## config.mk

```make
export PLATFORM = asap7
export DESIGN_NAME = control_sequencer
export DESIGN_NICKNAME = d
export VERILOG_FILES = /design/src/rtl/control_sequencer.sv
export SDC_FILE = /design/constraint.sdc
export NUM_CORES = 1
export LEC_CHECK = 0
export ABC_AREA = 1
export ABC_CLOCK_PERIOD_IN_PS = 396
export BUFFER_PORTS_ARGS = -buffer_cell BUFx2_ASAP7_75t_R
export CORE_AREA = 1 1 6.7 6.9
export CORNER = TC
export DETAILED_ROUTE_END_ITERATION = 16
export DIE_AREA = 0 0 7.7 7.9
export PLACE_DENSITY = 0.83
export SLEW_MARGIN = 10
export SYNTH_ARGS = -nofsm -noshare
export SYNTH_HDL_FRONTEND = slang
export SYNTH_SLANG_ARGS = --single-unit
export TNS_END_PERCENT = 5
```

## constraint.sdc

```tcl
# times in ps, capacitances in fF
create_clock -name clk -period 396 [get_ports clk]
set_input_delay 118.8 -clock clk [delete_from_list [all_inputs] [get_ports clk]]
set_output_delay 118.8 -clock clk [all_outputs]
set_load 2 [all_outputs]
```

## src/rtl/control_sequencer.sv

```systemverilog
// rtl/control_sequencer.sv - hardwired Moore control unit for the single-bus datapath
//
// Purpose: steps RST -> T0..T7 (-> HALT) from the IR opcode and drives every
//   datapath strobe, the memory Read/Write strobes and the ALU opcode.
// Ports:
//   clk, clr (sync active-high reset), ir[31:0] (opcode = ir[31:27]),
//   con_ff (branch condition), mem_ready (memory handshake, wait builds only)
//   datapath strobes: PCout PCin incPC MARin MDRin MDRout IRin Yin Zin
//                     ZLowOut ZHighOut HIin LOin
//   register select:  Gra Grb Grc Rin Rout BAout Cout CONin
//   memory:           Read Write
//   alu_op[4:0], run (high while executing, low in RST and HALT)
// Configuration macro: CU_MEM_WAIT_EN -- fetch T1, ld T6 and st T7 hold until
//   mem_ready=1. Undefined: mem_ready is ignored and memory is single-cycle.

module control_sequencer #(
  parameter logic [4:0] ALU_ADD = 5'b00011,
  parameter logic [4:0] ALU_AND = 5'b00101,
  parameter logic [4:0] ALU_OR  = 5'b00110
) (
  input  logic        clk,
  input  logic        clr,
  input  logic [31:0] ir,
  input  logic        con_ff,
  input  logic        mem_ready,
  output logic        PCout,
  output logic        PCin,
  output logic        incPC,
  output logic        MARin,
  output logic        MDRin,
  output logic        MDRout,
  output logic        IRin,
  output logic        Yin,
  output logic        Zin,
  output logic        ZLowOut,
  output logic        ZHighOut,
  output logic        HIin,
  output logic        LOin,
  output logic        Gra,
  output logic        Grb,
  output logic        Grc,
  output logic        Rin,
  output logic        Rout,
  output logic        BAout,
  output logic        Cout,
  output logic        CONin,
  output logic        Read,
  output logic        Write,
  output logic [4:0]  alu_op,
  output logic        run
);

  typedef enum logic [3:0] {
    S_RST, S_T0, S_T1, S_T2, S_T3, S_T4, S_T5, S_T6, S_T7, S_HALT
  } state_e;

  state_e state_q, state_d;

  logic [4:0] opcode;
  assign opcode = ir[31:27];

  // Only the opcode field steers sequencing; register fields go to the datapath.
  logic [26:0] unused_ir;
  assign unused_ir = ir[26:0];

  logic is_ld, is_ldi, is_st, is_alu, is_imm, is_muldiv, is_br, is_halt;
  assign is_ld     = (opcode == 5'b00000);
  assign is_ldi    = (opcode == 5'b00001);
  assign is_st     = (opcode == 5'b00010);
  assign is_alu    = (opcode >= 5'b00011) && (opcode <= 5'b01011);
  assign is_imm    = (opcode >= 5'b01100) && (opcode <= 5'b01110);
  assign is_muldiv = (opcode == 5'b01111) || (opcode == 5'b10000);
  assign is_br     = (opcode == 5'b10011);
  assign is_halt   = (opcode == 5'b11011);

  logic is_nop;
  assign is_nop = !(is_ld || is_ldi || is_st || is_alu || is_imm ||
                    is_muldiv || is_br || is_halt);

  // mem_ok gates the memory steps; without wait support it is always true.
  logic mem_ok;
`ifdef CU_MEM_WAIT_EN
  assign mem_ok = mem_ready;
`else
  logic unused_mem_ready;
  assign unused_mem_ready = mem_ready;
  assign mem_ok = 1'b1;
`endif

  logic [4:0] imm_op;
  always_comb begin
    imm_op = ALU_ADD;
    if (opcode == 5'b01101) imm_op = ALU_AND;
    else if (opcode == 5'b01110) imm_op = ALU_OR;
  end

  // State register: clr wins over everything, including a memory hold.
  always_ff @(posedge clk) begin
    if (clr) state_q <= S_RST;
    else     state_q <= state_d;
  end

  // Next-state logic
  always_comb begin
    state_d = state_q;
    case (state_q)
      S_RST:  state_d = S_T0;
      S_T0:   state_d = S_T1;
      S_T1:   if (mem_ok) state_d = S_T2;
      S_T2:   state_d = S_T3;
      S_T3: begin
        if (is_halt)     state_d = S_HALT;
        else if (is_nop) state_d = S_T0;
        else             state_d = S_T4;
      end
      S_T4:   state_d = S_T5;
      S_T5: begin
        if (is_alu || is_imm || is_ldi) state_d = S_T0;
        else                            state_d = S_T6;
      end
      S_T6: begin
        if (is_ld) begin
          if (mem_ok) state_d = S_T7;
        end else if (is_st) begin
          state_d = S_T7;
        end else begin
          state_d = S_T0;
        end
      end
      S_T7: begin
        if (is_st) begin
          if (mem_ok) state_d = S_T0;
        end else begin
          state_d = S_T0;
        end
      end
      S_HALT: state_d = S_HALT;
      default: state_d = S_RST;
    endcase
  end

  // Output decode from registered state and ir
  always_comb begin
    PCout = 1'b0; PCin = 1'b0; incPC = 1'b0; MARin = 1'b0; MDRin = 1'b0;
    MDRout = 1'b0; IRin = 1'b0; Yin = 1'b0; Zin = 1'b0; ZLowOut = 1'b0;
    ZHighOut = 1'b0; HIin = 1'b0; LOin = 1'b0;
    Gra = 1'b0; Grb = 1'b0; Grc = 1'b0; Rin = 1'b0; Rout = 1'b0;
    BAout = 1'b0; Cout = 1'b0; CONin = 1'b0;
    Read = 1'b0; Write = 1'b0;
    alu_op = 5'b00000;
    run = (state_q != S_RST) && (state_q != S_HALT);
    case (state_q)
      S_T0: begin PCout = 1'b1; MARin = 1'b1; incPC = 1'b1; Zin = 1'b1; end
      S_T1: begin ZLowOut = 1'b1; PCin = 1'b1; Read = 1'b1; MDRin = 1'b1; end
      S_T2: begin MDRout = 1'b1; IRin = 1'b1; end
      S_T3: begin
        if (is_alu || is_imm) begin
          Grb = 1'b1; Rout = 1'b1; Yin = 1'b1;
        end else if (is_muldiv) begin
          Gra = 1'b1; Rout = 1'b1; Yin = 1'b1;
        end else if (is_ld || is_ldi || is_st) begin
          Grb = 1'b1; BAout = 1'b1; Yin = 1'b1;
        end else if (is_br) begin
          Gra = 1'b1; Rout = 1'b1; CONin = 1'b1;
        end
      end
      S_T4: begin
        if (is_alu) begin
          Grc = 1'b1; Rout = 1'b1; Zin = 1'b1; alu_op = opcode;
        end else if (is_imm) begin
          Cout = 1'b1; Zin = 1'b1; alu_op = imm_op;
        end else if (is_muldiv) begin
          Grb = 1'b1; Rout = 1'b1; Zin = 1'b1; alu_op = opcode;
        end else if (is_ld || is_ldi || is_st) begin
          Cout = 1'b1; Zin = 1'b1; alu_op = ALU_ADD;
        end else if (is_br) begin
          PCout = 1'b1; Yin = 1'b1;
        end
      end
      S_T5: begin
        if (is_alu || is_imm || is_ldi) begin
          ZLowOut = 1'b1; Gra = 1'b1; Rin = 1'b1;
        end else if (is_muldiv) begin
          ZLowOut = 1'b1; LOin = 1'b1;
        end else if (is_ld || is_st) begin
          ZLowOut = 1'b1; MARin = 1'b1;
        end else if (is_br) begin
          Cout = 1'b1; Zin = 1'b1; alu_op = ALU_ADD;
        end
      end
      S_T6: begin
        if (is_muldiv) begin
          ZHighOut = 1'b1; HIin = 1'b1;
        end else if (is_ld) begin
          Read = 1'b1; MDRin = 1'b1;
        end else if (is_st) begin
          Gra = 1'b1; Rout = 1'b1; MDRin = 1'b1;
        end else if (is_br) begin
          // Branch target is always on the bus; only the PC load is conditional.
          ZLowOut = 1'b1; PCin = con_ff;
        end
      end
      S_T7: begin
        if (is_ld) begin
          MDRout = 1'b1; Gra = 1'b1; Rin = 1'b1;
        end else if (is_st) begin
          Write = 1'b1;
        end
      end
      default: ;
    endcase
  end

endmodule

```

==> results.json <==
{
  "period_needed_ps": 396,
  "crit_fanout": 7,
  "die_area_sq_um": 60.8,
  "vdd_ir_drop_max_mv": 2.27,
  "fin_ws_ps": 0.259,
  "grt_pass1_wl_um": 478,
  "drt-pass1-iter-count": 2,
  "worstSkewPairLatency_ps": 34,
  "rows": 21,
  "yosysUniqueCellTypes": 26,
  "required_ps": 277,
  "drt_wl_total_um": 276,
  "netlist_area_sq_um": 11.9,
  "grt_pass1_vias": 1178,
  "synth_cells": 122,
  "drive_above_1_share_pct": 48.0,
  "ios": 65,
  "drc": 0,
  "max_cap_violations": 0,
  "ys_async_sr_fraction_pct": 0,
  "report.final.slew_viol_count": 0,
  "fin_crit_sh_pct": 99.9,
  "cts.sinks": 4,
  "grt_max_degree": 13,
  "overflow": 0,
  "chipWidth_um": 7.70,
  "dpl_worst_slack_ps": -16.9,
  "synth_top_area_share_pct": 11.7,
  "cts_root_buf": "BUFx2",
  "vias_per_cell": 5.48,
  "syn_area_per_cell_sq_um": 0.0979,
  "htreeDepth": 1,
  "vias": 1210,
  "relSlewSlack_pct": 80.7,
  "cts_buffers": 3,
  "place_hpwl_um": 250,
  "layout.nets": 217,
  "ys_ff_latch": 4,
  "route.antenna.remaining_nets": 0,
  "hold_viol": 0,
  "place.gp.congestion": 0.469,
  "synth-seq-area-share_pct": 9.77,
  "fmax_ghz": 2.53,
  "num_antenna_cells": 0,
  "drt_iter0_drc": 33,
  "path_clk_slew_ps": 10,
  "grtUsageTotal_pct": 5.92,
  "top_regs": "state_q x4",
  "power.leakage_nw": 18.9,
  "largest_reg_flops": 4,
  "p_per_area_nw_per_um2": 3230,
  "fin_worst_skew_ps": 1.42,
  "worst-setup-path-type": "input pin to primary output",
  "hold_class": "flop to flop",
  "worst_slew_pin_slew_ps": 61.7,
  "synthTopCellsByArea": "AOI21x1, NAND2x1, DFFHQNx1",
  "wl_per_cell_um": 1.25,
  "synth_ff_type": "DFFHQNx1",
  "die_h_um": 7.90,
  "yosys_warnings": 1,
  "fin_area_sq_um": 18.4,
  "placed_cell_area_sq_um": 17.2,
  "tritoncts": "done",
  "arrival_ps": 277,
  "rsz0062_at_grt": "true",
  "numPortBuffers": 36,
  "layout_commonest_cell": "BUFx2",
  "status": "finished, final reports clean",
  "synth.net_count": 158,
  "regMostFlops": "state_q",
  "coreArea_sq_um": 32.1,
  "clk_path_buf_depth": 2,
  "setup_viol": 0,
  "synth_top_area_cell": "AOI21x1",
  "area_growth_syn_to_layout_pct": 53.7,
  "start_util_pct": 37.1,
  "final_cell_mix": "BUFx2, BUFx3, INVx1",
  "cp-start-kind": "input pin",
  "worstSetupEndpointType": "primary output"
}
-- timing repair --
item	in CTS	in global routing
hold buffers	0	0
pin swaps	8	3
gates resized for setup	18	4
setup buffers	2	0
endpoints found under the setup margin	15	10
hold endpoints to repair	0	0
-- final timing paths --
path	from	end	slack [ps]	cells after the start
min reg2reg	state_q[3]	state_q[0]	77	2
min	state_q[3]	state_q[0]	77	2
max reg2reg	state_q[1]	state_q[3]	192	5
max	ir[29]	Zin	0.3	7
-- worst max-delay path, cell delays in order --
cell and delay, ps:
BUFx12f 13, NOR2x2 20, AOI21x1 37, INVx2 15, AND2x2 24, OR3x1 26
BUFx3 20
-- Yosys cell counts, types with 2 or more instances --
master / instances
INVx1: 18
NAND2x1: 15
NOR2x1: 13
AOI21x1: 12
AND3x1: 10
AND2x2: 9
OAI21x1: 8
AO21x1: 6
DFFHQNx1: 4
INVx2: 3
NOR2x2: 3
AND4x1: 2
AO22x1: 2
BUFx2: 2
NAND2x2: 2
OA21x2: 2
OR3x1: 2
-- area by class of cell --
type / count / area (sq um)
fill: 183 / 13.8
multi-input combinational: 93 / 9.51
timing repair buffer: 57 / 5.16
tap: 42 / 1.22
sequential: 4 / 1.17
inverter: 22 / 1.08
clock buffer: 3 / 0.219
-- metrics by stage --
stage | cells | util [%] | total power, mW | setup TNS (ps) | hold WS, ps
floorplan | 122 | - | 0.0335 | 0 | 75.9
global placement | 216 | 53.6 | 0.0446 | -104 | 78.2
detailed placement | 216 | 53.6 | 0.0449 | -126 | 79.1
CTS | 221 | 56.9 | 0.0595 | -3.65 | 77.3
global route | 221 | 57.1 | 0.0618 | -24.6 | 82.1
finish | 221 | 57.1 | 0.0593 | 0 | 77.3
-- kinds of logic (layout without fill, tap and decap cells) --
kind of cell | after synthesis | count (layout) | share of synthesized area (%)
compound gates | 33 | 33 | 31.4
buf+inv | 25 | 82 | 10.7
simple gates | 60 | 60 | 48.1
flops | 4 | 4 | 9.77
-- report_power, final --
part	switching, mW	internal, mW
logic	0.0172	0.0160
registers	0.00107	0.0130
clock network	0.00452	0.00760
-- metal layers --
| layer | global-route usage, % | vias up | part of all wire (%) | wire [um] |
|---|---|---|---|---|
| M1 | - | 514 | - | - |
| M7 | 0 | - | 0 | 0 |
| M4 | 2.12 | 14 | 12 | 33 |
| M6 | 0 | 0 | 0 | 0 |
| M3 | 11.9 | 70 | 46 | 128 |
| M2 | 12.9 | 612 | 37 | 101 |
| M5 | 1.73 | 0 | 4.3 | 12 |
Note: power is estimated with default switching activity, not from simulation.
